--- config.mk ---
export PLATFORM = asap7
export DESIGN_NAME = m_control
export DESIGN_NICKNAME = d
export VERILOG_FILES = /design/src/rtl/m_control.sv
export SDC_FILE = /design/constraint.sdc
export NUM_CORES = 1
export LEC_CHECK = 0
export BUFFER_PORTS_ARGS = -buffer_cell BUFx3_ASAP7_75t_R
export CELL_PAD_IN_SITES_DETAIL_PLACEMENT = 0
export CELL_PAD_IN_SITES_GLOBAL_PLACEMENT = 1
export CORE_MARGIN = 2.5
export CORE_UTILIZATION = 30
export CORNER = WC
export DETAILED_ROUTE_END_ITERATION = 10
export GPL_ROUTABILITY_DRIVEN = 1
export PLACE_DENSITY_LB_ADDON = 0.1
export SETUP_SLACK_MARGIN = 50.0
export SLEW_MARGIN = 20
export SYNTH_ARGS = -nofsm -noshare
export SYNTH_HDL_FRONTEND = slang
export SYNTH_SLANG_ARGS = --single-unit
export TNS_END_PERCENT = 5
--- constraint.sdc ---
# times in ps, capacitances in fF
create_clock -name clk -period 500 [get_ports clk]
set_input_delay 50 -clock clk [delete_from_list [all_inputs] [get_ports clk]]
set_output_delay 50 -clock clk [all_outputs]
set_load 1 [all_outputs]
--- src/rtl/m_control.sv ---
// M-extension sequencer: drives the multiply/divide datapath mux selects
// and the writeback result-shaping flags for one operation at a time.
`ifndef M_DEFINITIONS_SVH
`define M_DEFINITIONS_SVH
`define MUX_A_LENGTH      2
`define MUX_A_KEEP        2'd0
`define MUX_A_RS1_S       2'd1
`define MUX_A_RS1_U       2'd2
`define MUX_B_LENGTH      2
`define MUX_B_KEEP        2'd0
`define MUX_B_RS2_S       2'd1
`define MUX_B_RS2_U       2'd2
`define MUX_R_LENGTH      3
`define MUX_R_KEEP        3'd0
`define MUX_R_A           3'd1
`define MUX_R_A_NEG       3'd2
`define MUX_R_SUB_KEEP    3'd3
`define MUX_R_MULT_LOWER  3'd4
`define MUX_R_ZERO        3'd5
`define MUX_D_LENGTH      2
`define MUX_D_KEEP        2'd0
`define MUX_D_B           2'd1
`define MUX_D_B_NEG       2'd2
`define MUX_D_SHR         2'd3
`define MUX_Z_LENGTH      2
`define MUX_Z_KEEP        2'd0
`define MUX_Z_ZERO        2'd1
`define MUX_Z_SHL_ADD     2'd2
`define MUX_Z_MULT_UPPER  2'd3
`endif

module m_control #(
   parameter int DIV_ITERS   = 32,
   parameter int MUL_LATENCY = 2
) (
   input  logic                     clk,
   input  logic                     reset,
   input  logic                     start,
   input  logic [2:0]               op,
   input  logic                     rs1_sign,
   input  logic                     rs2_sign,
   input  logic                     rs2_zero,
   input  logic                     rs1_min,
   input  logic                     rs2_ones,
   output logic [`MUX_A_LENGTH-1:0] mux_A,
   output logic [`MUX_B_LENGTH-1:0] mux_B,
   output logic [`MUX_R_LENGTH-1:0] mux_R,
   output logic [`MUX_D_LENGTH-1:0] mux_D,
   output logic [`MUX_Z_LENGTH-1:0] mux_Z,
   output logic                     res_sel,
   output logic                     res_neg,
   output logic [1:0]               res_force,
   output logic                     busy,
   output logic                     done
);

   localparam int CNT_MAX = (DIV_ITERS > MUL_LATENCY) ? DIV_ITERS : MUL_LATENCY;
   localparam int CW      = $clog2(CNT_MAX + 1);
   localparam logic [CW-1:0] DIV_LAST = CW'(DIV_ITERS - 1);
   localparam logic [CW-1:0] MUL_LAST = CW'(MUL_LATENCY - 1);

   typedef enum logic [2:0] {
      S_IDLE,
      S_LOAD,
      S_DIV_ITER,
      S_MUL_WAIT,
      S_SPECIAL,
      S_DONE
   } state_t;

   state_t          state_q, state_d;
   logic [CW-1:0]   cnt_q, cnt_d;
   logic [2:0]      op_q, op_d;
   logic            s1_q, s1_d;
   logic            s2_q, s2_d;
   logic            z_q, z_d;
   logic            mn_q, mn_d;
   logic            on_q, on_d;

   logic            special_in;
   logic            special_q;
   logic [`MUX_A_LENGTH-1:0] a_sel;
   logic [`MUX_B_LENGTH-1:0] b_sel;

   // Divide-by-zero or signed overflow bypass the iterative datapath.
   assign special_in = op[2] & (rs2_zero | (~op[0] & rs1_min & rs2_ones));
   assign special_q  = op_q[2] & (z_q | (~op_q[0] & mn_q & on_q));

   // Operand extension: only MULHU treats rs1 as unsigned, MULHSU/MULHU rs2.
   assign a_sel = (op_q == 3'd3) ? `MUX_A_RS1_U : `MUX_A_RS1_S;
   assign b_sel = op_q[1] ? `MUX_B_RS2_U : `MUX_B_RS2_S;

   // Result shaping derives from latched operands, so it is stable until the next accept.
   always_comb begin
      res_sel   = (op_q == 3'd4) | (op_q == 3'd5) |
                  (op_q == 3'd1) | (op_q == 3'd2) | (op_q == 3'd3);
      res_neg   = 1'b0;
      res_force = 2'd0;
      if (op_q == 3'd4) res_neg = s1_q ^ s2_q;
      if (op_q == 3'd6) res_neg = s1_q;
      if (special_q) begin
         if (z_q) res_force = op_q[1] ? 2'd2 : 2'd1;
         else     res_force = op_q[1] ? 2'd2 : 2'd3;
      end
   end

   assign busy = (state_q != S_IDLE);
   assign done = (state_q == S_DONE);

   // Next-state, counter and mux-select decode.
   always_comb begin
      state_d = state_q;
      cnt_d   = cnt_q;
      op_d    = op_q;
      s1_d    = s1_q;
      s2_d    = s2_q;
      z_d     = z_q;
      mn_d    = mn_q;
      on_d    = on_q;
      mux_A   = `MUX_A_KEEP;
      mux_B   = `MUX_B_KEEP;
      mux_R   = `MUX_R_KEEP;
      mux_D   = `MUX_D_KEEP;
      mux_Z   = `MUX_Z_KEEP;
      unique case (state_q)
         S_IDLE: begin
            if (start) begin
               op_d    = op;
               s1_d    = rs1_sign;
               s2_d    = rs2_sign;
               z_d     = rs2_zero;
               mn_d    = rs1_min;
               on_d    = rs2_ones;
               state_d = special_in ? S_SPECIAL : S_LOAD;
            end
         end
         S_LOAD: begin
            cnt_d = '0;
            if (op_q[2]) begin
               mux_R   = (~op_q[0] & s1_q) ? `MUX_R_A_NEG : `MUX_R_A;
               mux_D   = (~op_q[0] & s2_q) ? `MUX_D_B_NEG : `MUX_D_B;
               mux_Z   = `MUX_Z_ZERO;
               state_d = S_DIV_ITER;
            end else begin
               mux_A   = a_sel;
               mux_B   = b_sel;
               state_d = S_MUL_WAIT;
            end
         end
         S_DIV_ITER: begin
            mux_R = `MUX_R_SUB_KEEP;
            mux_D = `MUX_D_SHR;
            mux_Z = `MUX_Z_SHL_ADD;
            if (cnt_q == DIV_LAST) state_d = S_DONE;
            else                   cnt_d   = cnt_q + CW'(1);
         end
         S_MUL_WAIT: begin
            mux_A = a_sel;
            mux_B = b_sel;
            mux_R = `MUX_R_MULT_LOWER;
            mux_Z = `MUX_Z_MULT_UPPER;
            if (cnt_q == MUL_LAST) state_d = S_DONE;
            else                   cnt_d   = cnt_q + CW'(1);
         end
         S_SPECIAL: state_d = S_DONE;
         S_DONE: begin
            cnt_d   = '0;
            state_d = S_IDLE;
         end
         default: state_d = S_IDLE;
      endcase
   end

   // State, counter and operand-flag registers with synchronous reset.
   always_ff @(posedge clk) begin
      if (reset) begin
         state_q <= S_IDLE;
         cnt_q   <= '0;
         op_q    <= 3'd0;
         s1_q    <= 1'b0;
         s2_q    <= 1'b0;
         z_q     <= 1'b0;
         mn_q    <= 1'b0;
         on_q    <= 1'b0;
      end else begin
         state_q <= state_d;
         cnt_q   <= cnt_d;
         op_q    <= op_d;
         s1_q    <= s1_d;
         s2_q    <= s2_d;
         z_q     <= z_d;
         mn_q    <= mn_d;
         on_q    <= on_d;
      end
   end

endmodule

After elaboration in Yosys (flattened, before gate mapping)
Cells that the tools add are included.
- add/sub/neg operators: 1
- $mul: 0
- divide/modulo/power cells: 0
- magnitude comparators: 0
- eq/ne operators: 18
- shift-type cells: 0
- muxes and demuxes: 28
- bitwise logic cells: 17
- reductions and logical operators: 7
- operators by type and width (cell ; count):
    $mux W2 ; 10
    $pmux W6 S3 ; 1
    $eq A3 B3 Y1 const B ; 5
    $pmux W3 S5 ; 1
    $eq A3 B2 Y1 const B ; 4
    $mux W3 ; 4
    $mux W6 ; 2
    $pmux W2 S2 ; 3
    $ne A2 B2 Y1 const B ; 5
    $pmux W3 S3 ; 1
    $and A1 B1 Y1 ; 8
    $add A6 B1 Y6 const B ; 1
    $eq A3 B1 Y1 const B ; 2
    $eq A6 B1 Y1 const B ; 1
    $eq A6 B5 Y1 const B ; 1
    $or A1 B1 Y1 ; 6
    $pmux W2 S3 ; 1
    $reduce_and A3 Y1 ; 2
    $reduce_bool A3 Y1 ; 2
    $mux W1 ; 5
    $logic_not A3 Y1 ; 1
    $not A1 Y1 ; 2
    $reduce_and A2 Y1 ; 1
    $reduce_or A2 Y1 ; 1
    $xor A1 B1 Y1 ; 1
- register bits after elaboration: 17
- latch bits: 0
- memory bits (writable): 0
- bits in read-only memories: 0
- input port bits: 11
- output and inout port bits: 17
- logic and storage cells: 79
- memories kept: 0

Longest topological paths before layout
Gate-level depths: netlist of run 1.
- depth after elaboration: 8
- depth in mapped cells: 7
- gate-level depth less buffers: 5

Worst setup path after synthesis of run 1
Ideal clock, no wire load.
- path type: reg-to-reg
- start point: register cnt_q[2]
- end point: register cnt_q[3]
- library setup time: 27.3 ps
- data arrival time: 360.0 ps
- required time: 472.7 ps
- path slack: 112.7 ps
- cell stages (with the launch flop): 7
- path buffers: 1
- period minus slack after synthesis: 387.3 ps
- path through: DFFHQNx1 > OR5x1 > OR2x2 > AOI22x1 > AO32x1 > AO32x1 > BUFx3
- cells in the longest elaborated chain, start to end: 3
- elaborated cells on any way between the ends: 9
- those cells by class: add/sub (1); eq/ne (4); mux (3); reduce/logical (1)
- ends and longest elaborated chain (item ; line ; source):
    start, declared ; 72 ; logic [CW-1:0] cnt_q, cnt_d;
    start signal, assigned ; 187 ; cnt_q <= cnt_d;
    $add A6 B1 Y6 (tied with other cells) ; 155, 163 ;
    $mux W6 (tied with other cells) ; 154 ; if (cnt_q == DIV_LAST) state_d = S_DONE;
    $pmux W6 S3 or $reduce_and A3 Y1 (tied branches) ; n/a ;
Parallel ways exist; a longest one is shown, timed or not. The select of a mux whose other input is x is not followed.
A chain may end at the register's enable or synchronous reset.

Final worst setup path of run 1
- start point: register op_q[2]
- end point: output port mux_R[1]
- cells in the longest elaborated chain, start to end: 2
- ends and longest elaborated chain (item ; line ; source):
    start, declared ; 73 ; logic [2:0] op_q, op_d;
    start signal, assigned ; 188 ; op_q <= op_d;
    $mux W2 ; 139 ; if (op_q[2]) begin
    $pmux W3 S3 ; 125 ; unique case (state_q)
    end, declared ; 47 ; output logic [`MUX_R_LENGTH-1:0] mux_R,
No other way between the ends.

==> results of run 1 <==
[placed cells by master, fill, tap and decap left out]
cell      Yosys  routed
AND2x2        5       5
AND3x1       12      12
AND3x2        3       3
AND4x1        3       3
AND5x1        1       1
AO21x1       11      11
AO221x1       1       1
AO32x1        9       9
AO33x2        1       1
AOI21x1       2       2
AOI22x1       1       1
BUFx2        16       7
BUFx3         4      27
DFFHQNx1     17      15
DFFHQNx2      0       2
INVx1        18      17
INVx2         0       1
INVx3         1       1
NAND2x1      12      12
NOR2x1        2       2
OA211x2      12      12
OA21x2        3       3
OR2x2         3       3
OR3x1         7       7
OR4x1         1       1
OR5x1         2       2
[cells by family after synthesis]
| group | after synthesis | share of synthesized area [%] |
|---|---|---|
| simple gates | 51 | 28.4 |
| compound gates | 40 | 26.8 |
| buf+inv | 39 | 14.5 |
| flops | 17 | 30.3 |
[where the power goes]
group | total [mW] | switching [mW] | internal (mW)
registers | 0.0600 | 0.0115 | 0.0484
logic | 0.113 | 0.0538 | 0.0593
clock network | 0.0168 | 0.0104 | 0.00634
total | 0.190 | 0.0757 | 0.114
[layout make-up]
class,count,area share (%)
Inverter,19,4.54
Timing Repair Buffer,30,13.4
Clock buffer,4,1.51
Multi-Input combinational cell,91,46.9
Tap cell,52,7.86
Sequential cell,17,25.9
[stage by stage]
step                      cell area, um2  worst slack (ps)  cells
after global placement              18.7              99.7    206
after global routing                19.3              52.2    213
after floorplan                     16.4               113    147
final                               19.3              75.7    213
after CTS                           19.1              50.5    211
after detailed placement            18.7               104    206
[routing by layer]
metal,routed length [um],track usage [%]
M4,48,1.91
M2,166,7.22
M7,0,0
M6,0,0
M3,175,5.72
M5,23,1.31
[worst reg2reg max path: stages (launching register included)]
cell      delay, ps
DFFHQNx1        111
OR5x1            90
OR2x2            46
AOI22x1          41
AO32x1           51
AO32x1           36
[state kept, by name, summed over array words and instances, names as in the netlist]
register	cells
s1_q	1
cnt_q	6
s2_q	1
state_q	3
z_q	1
on_q	1
mn_q	1
op_q	3
[what timing repair did]
action	4_1_cts	5_1_grt
endpoints found under the hold margin	0	0
endpoints found under the setup margin	8	5
gates resized for setup	0	3
setup buffers	1	2
gates cloned	0	0
[how the worst max path moves through the flow]
| stage | start | to | depth (start not counted) |
|---|---|---|---|
| global route | op_q[2]$_SDFFE_PP0P_ | mux_D[1] | 4 |
| detailed placement | state_q[0]$_SDFFE_PP0P_ | mux_D[1] | 5 |
| global placement | state_q[0]$_SDFFE_PP0P_ | mux_D[1] | 5 |
| floorplan | cnt_q[2]$_SDFFE_PP0P_ | cnt_q[3]$_SDFFE_PP0P_ | 6 |
| finish | op_q[2]$_SDFFE_PP0P_ | mux_R[1] | 4 |
| CTS | state_q[2]$_SDFFE_PP0P_ | mux_D[1] | 4 |
==> metrics.md, run 1 <==
| Metric | Value |
|---|---|
| Clock skew | 5.08 ps |
| CP peak stage delay | roughly 110 ps |
| Arr. time, crit path | 374 ps |
| Family with the most delay on the worst path | flip-flops |
| H-tree depth reported by CTS | 1 |
| Final Cycle Share | 84.9% |
| CTS Sinks | 17 |
| Unrepaired setup endpoints after global routing | false |
| Hold WS | ~19 ps |
| Reg clk slew, reported paths | roughly 49 ps |
| Clock latency at the later pin of the worst-skew pair | 67 ps |
| ANT nets after route | 0 |
| Synth Instances | 147 |
| Largest net degree at the start of global routing | 20 |
| Die extent in y | 12.4 um |
| Critical path class | reg -> out |
| Critical path peak fanout | 7 |
| Worst Setup End Kind | output pin |
| Post-Route Utilization | between 30% and 40% |
| Clock buffer depth | 2 |
| Worst r2r dst | cnt_q[5]$_SDFFE_PP0P_ |
| Ant. Diodes | 0 |
| Fraction of layout cells with a size suffix above 1 | between 40% and 50% |
| Post-synth top cells | INVx1, DFFHQNx1, BUFx2 |
| Hold Vio Cnt, Final | 0 |
| Register area | 4.99 um2 |
| First-pass GRT wire length | 635 um |
| Cell Rows | 26 |
| Bufs and invs on worst path | 2 |
| Yosys top cell area share | a little under a third |
| Least-Margin Pin Slew | around 170 ps |
| Avg Cell Area, Syn | ~0.11 um2 |
| I/O Buffers | 27 |
| Final GP Congestion | 0.532 |
| Cell Pwr Density | between 9000 and 10000 nW/um2 |
| Starting DRT DRC Count | 27 |
| Die Width | ~12 um |
| Max IR drop VDD | 1.46 mV |
| WHS Endpoint | state_q[2]$_SDFFE_PP0P_ |
| Post-synth ARST share | 0% |
| Slew Limit Fails | 0 |
| Worst R2R Path Depth | 5 |
| HP Class | in -> reg |
| Area of the multi-input gates | 9.04 um2 |
| CTS root buffer | BUFx2 |
| Crit start category | flop |
| Top FF cell, synth | DFFHQNx1 |
| Worst R2R Start | cnt_q[2]$_SDFFE_PP0P_ |
| CTS tree | done |
| DIE AREA | 153 um2 |
| Tmin final | 424 ps |
| Max-cap viol count | 0 |
| Worst Hold Path Cells | 3 |
| Critical path's slowest cell | DFFHQNx1 |
| Fmax | 2360 MHz |
| Post-CTS Hold Buffers | 0 |
| Yosys top cell by area | DFFHQNx1 |
| Synth Cell Area | 16.4 um2 |
| Net Count, Synth | roughly 160 |
| Average via count per standard cell | 6.32 |
| Total GRT Usage | 3.28% |
| Warnings, synthesis | 1 |
| Top cells by area, synth | DFFHQNx1, OA211x2, BUFx2 |
| Setup_tns | 0 ps |
| Critical path, cell by cell | INVx1 > AND3x1 > AO32x1 > BUFx3 |
| Sequential fraction of the synthesis area | a little under a third |
| Final wirelength | 414 um |
| Number of library cell types mapped by synthesis | 24 |
| Hold path startpoint | reset |
| Yosys reg bits | 17 |
| Via Count | 1347 |
| Fillers | 295 |
| Count leader, synth | INVx1 |
| DR pass1 iterations | 2 |
| Wirelength per Cell | slightly below 2 um |
| CP required | 450 ps |
| Pleak | 248 nW |
| DPL Wire Length | 322 um |
| Total power | 0.190 mW |
| Initial Util | 31.8% |
| Slew HR | 45.7% |
| Core area | between 50 and 60 um2 |
| Nets | roughly 170 |
| Status | completed |
| IO Pins | 28 |
| Vias in the first global route | 1238 |
| CTS Buf Count | 3 |
| Drt drc | 0 |
| Reg-to-reg setup timing slack | 111 ps |
| Total global routing overflow | 0 |
| Setup Viol. Count Final | 0 |
| Layout area overhead | 17.8% |
(Power assumes the default switching activity.)
==> inputs of run 2 (changes only) <==
--- a/config.mk
+++ b/config.mk
@@ -5,6 +5,7 @@
 export SDC_FILE = /design/constraint.sdc
 export NUM_CORES = 1
 export LEC_CHECK = 0
+export ABC_AREA = 1
 export BUFFER_PORTS_ARGS = -buffer_cell BUFx3_ASAP7_75t_R
 export CELL_PAD_IN_SITES_DETAIL_PLACEMENT = 0
 export CELL_PAD_IN_SITES_GLOBAL_PLACEMENT = 1
==> constraint.sdc (replaced) <==
# times in ps, capacitances in fF
create_clock -name clk -period 400 [get_ports clk]
set_input_delay 40 -clock clk [delete_from_list [all_inputs] [get_ports clk]]
set_output_delay 40 -clock clk [all_outputs]
set_load 1 [all_outputs]
==> run 2 against run 1 <==
Sequential cell count did not move. Sequential power rose by 13%. Final area rose by 26%. Critical path type unchanged. Non-clock buffer count rose by 18. Wire length rose by 6.0%. Synthesized area rose by 18%. Critical path depth rose by 2. Setup slack got worse by 68 ps.
==> metrics.md, run 2 <==
| Metric | Value |
|---|---|
| Status | completed |
| Total GRT Usage | 3.19% (-0.089 points) |
| Largest net degree at the start of global routing | 17 (-15%) |
| Fraction of layout cells with a size suffix above 1 | 41.0% (+0.60 points) |
| DRT M2 WL | 179 um (+7.8%) |
| Commonest non-fill, non-tap cells in the layout | NAND2x1, BUFx3, BUFx2 |
| First-pass GRT wire length | 695 um (+9.4%) |
| DPL Wire Length | 359 um (+12%) |
| Initial Util | 32.1% (+0.38 points) |
| Avg Cell Area, Syn | 0.115 um2 (+3.1%) |
| Nets | 217 (+25%) |
| Crit start category | flop |
| CTS tree | done |
| Max-cap viol count | 0 (unchanged) |
| Final wirelength | 439 um (+6.0%) |
| Worst R2R Path Depth | 6 (+1) |
| Tmin final | 393 ps |
| Warnings, synthesis | 1 (unchanged) |
| Top cells by area, synth | DFFHQNx1, NAND2x1, AOI21x1 |
| Reg-to-reg setup timing slack | 32 ps (-79 ps) |
| Count leader, synth | NAND2x1 |
| Worst Setup EP | mux_R[1] |
| Dpl cells | 243 (+18%) |
| HP Class | in -> reg |
| I/O Buffers | 27 (unchanged) |
| Routed wire length on M3 | 206 um (+18%) |
| Post-synth ARST share | 0% (unchanged) |
| Hold Vio Cnt, Final | 0 (unchanged) |
| Synth Cell Area | 19.3 um2 (+18%) |
| CTS root buffer | BUFx2 |
| Yosys top cell area share | 25.7% (-4.6 points) |
| Critical path peak fanout | 5 (-2) |
| Register area | 4.97 um2 (-0.29%) |
| Post-synth top cells | NAND2x1, INVx1, DFFHQNx1 |
| Slew HR | 52.7% (+7.1 points) |
| Worst r2r dst | cnt_q[5]$_SDFFE_PP0P_ |
| CP required | 360 ps (-90 ps) |
| Pleak | 311 nW (+26%) |
| Yosys top cell by area | DFFHQNx1 |
| Clock buffer depth | 2 (unchanged) |
| DIE AREA | 169 um2 (+10%) |
| Area of the multi-input gates | 12.2 um2 (+35%) |
| Worst Setup End Kind | output pin |
| Slew Limit Fails | 0 (unchanged) |
| Starting DRT DRC Count | 42 (+56%) |
| Post-Route Utilization | 40.6% (+3.2 points) |
| Fillers | 327 (+11%) |
| ANT nets after route | 0 (unchanged) |
| Top FF cell, synth | DFFHQNx1 |
| Largest registers | cnt_q (6), op_q (3), state_q (3) |
| Setup Viol. Count Final | 0 (unchanged) |
| IO Pins | 28 (unchanged) |
| Ant. Diodes | 0 (unchanged) |
| Core area | 60.0 um2 (+16%) |
| Yosys reg bits | 17 (unchanged) |
| Clock latency at the later pin of the worst-skew pair | 68 ps (about the same) |
| Critical path class | reg -> out |
| Commonest non-fill, non-tap cell in the layout | NAND2x1 |
| Largest Register | cnt_q |
| Number of library cell types mapped by synthesis | 24 (unchanged) |
| Synth Instances | 168 (+14%) |
| Least-Margin Pin Slew | 151 ps (-22.6 ps) |
| Arr. time, crit path | 353 ps (-22 ps) |
| Die Width | 13.0 um (+5.1%) |
| DR pass1 iterations | 3 (+1) |
| Total global routing overflow | 0 (unchanged) |
| CP Launch Point | state_q[1]$_SDFFE_PP0P_ |
| Die extent in y | 13.0 um (+5.1%) |
| Final GP Congestion | 0.525 (-1.4%) |
| Cell Pwr Density | 10600 nW/um2 (+7.3%) |
| Sequential fraction of the synthesis area | 25.7% (-4.6 points) |
| Clock skew | 5.21 ps (+0.125 ps) |
| CTS Buf Count | 3 (unchanged) |
| Drt drc | 0 (unchanged) |
| H-tree depth reported by CTS | 1 (unchanged) |
| Layout area overhead | 26.3% |
| WL M4 | 32 um (-33%) |
| Final cell count without fillers | 261 (+23%) |
| Cell Rows | 28 (+7.7%) |
| Fmax | 2550 MHz |
| Worst Hold Path Cells | 2 (-1) |
| Average via count per standard cell | 5.56 (-12%) |
| Unrepaired setup endpoints after global routing | true |
| Max FFs per register | 6 (unchanged) |
| Reg clk slew, reported paths | 51 ps (+2 ps) |
| Max IR drop VDD | 1.85 mV (+27%) |
| Vias in the first global route | 1440 (+16%) |
| Net Count, Synth | 179 (+13%) |
| Worst R2R Start | cnt_q[1]$_SDFFE_PP0P_ |
| Wirelength per Cell | 1.68 um (-13%) |
| CTS Sinks | 17 (unchanged) |
| Final Cycle Share | a little over nine tenths |
| Via Count | 1450 (+7.6%) |
==> run 2: changes by cell type in the layout (fill, tap and decap cells not counted), moves of 8 or more <==
cell and change:
NAND2x1 +19, AND3x1 -8, NOR2x1 +12, BUFx2 +14, AOI21x1 +10
==> run 2: metal layers <==
metal  track usage [%]  up-vias  share of wire, %
M3                6.35       52                47
M2                6.76      777                41
M5                1.12        0               4.8
M1                   -      607                 -
M7                   0        -                 0
M6                   0        0                 0
M4                1.24       14               7.3
==> run 2: critical path, cell delays in order (launching register included) <==
cell      delay, ps
DFFHQNx1         96
INVx2            25
NOR2x2           23
NAND2x1          26
NOR2x1           31
AO32x1           54
BUFx3            30
==> run 2: area by class of cell <==
type,count,share of cell area [%]
multi-input cells,113,50.0
repair buffers,48,16.6
clock buffers,4,1.74
well taps,56,6.70
flip-flops and latches,17,20.4
inverters,23,4.55
==> run 2: how the worst min path moves through the flow <==
| stage | from | end | slack (ps) |
|---|---|---|---|
| after floorplan | start | state_q[1]$_SDFFE_PP0P_ | 76 |
| after global placement | reset | cnt_q[4]$_SDFFE_PP0P_ | 76 |
| after detailed placement | reset | cnt_q[5]$_SDFFE_PP0P_ | 76 |
| after CTS | op[1] | op_q[1]$_SDFFE_PP0P_ | 9 |
| after global routing | rs2_sign | s2_q$_SDFFE_PP0P_ | 7 |
| final | op[1] | op_q[1]$_SDFFE_PP0P_ | 12 |
==> run 2: cell families after synthesis <==
kind of cell	synth area share, %
and+or+nand+nor	38.8
buffers and inverters	13.1
AOI/OAI and AO/OA	20.8
DFF	25.7
xor gates and xnor gates	1.66
==> run 2: stage by stage <==
step | cell area, um2 | power [mW] | worst slack [ps] | setup TNS [ps] | hold WS, ps
global route | 24.4 | 0.270 | -7.98 | -27.7 | 6.91
finish | 24.4 | 0.258 | 7.28 | 0 | 11.8
global placement | 22.5 | 0.214 | 24.1 | 0 | 76.4
floorplan | 19.4 | 0.192 | 43.1 | 0 | 76.2
CTS | 24.1 | 0.256 | 5.97 | 0 | 8.74
detailed placement | 22.5 | 0.215 | 24.8 | 0 | 76.0
==> run 2: what timing repair did <==
action                                  CTS  global route
hold buffers                              1             0
endpoints found under the setup margin   32            34
setup buffers                            13             0
resized for setup                         4             7
endpoints found under the hold margin     7             0
pin swaps                                 4            28
==> run 2: where the power goes <==
group	switching (mW)	total, mW	internal [mW]
logic	0.0852	0.162	0.0767
clock network	0.0136	0.0278	0.0142
registers	0.0100	0.0676	0.0575
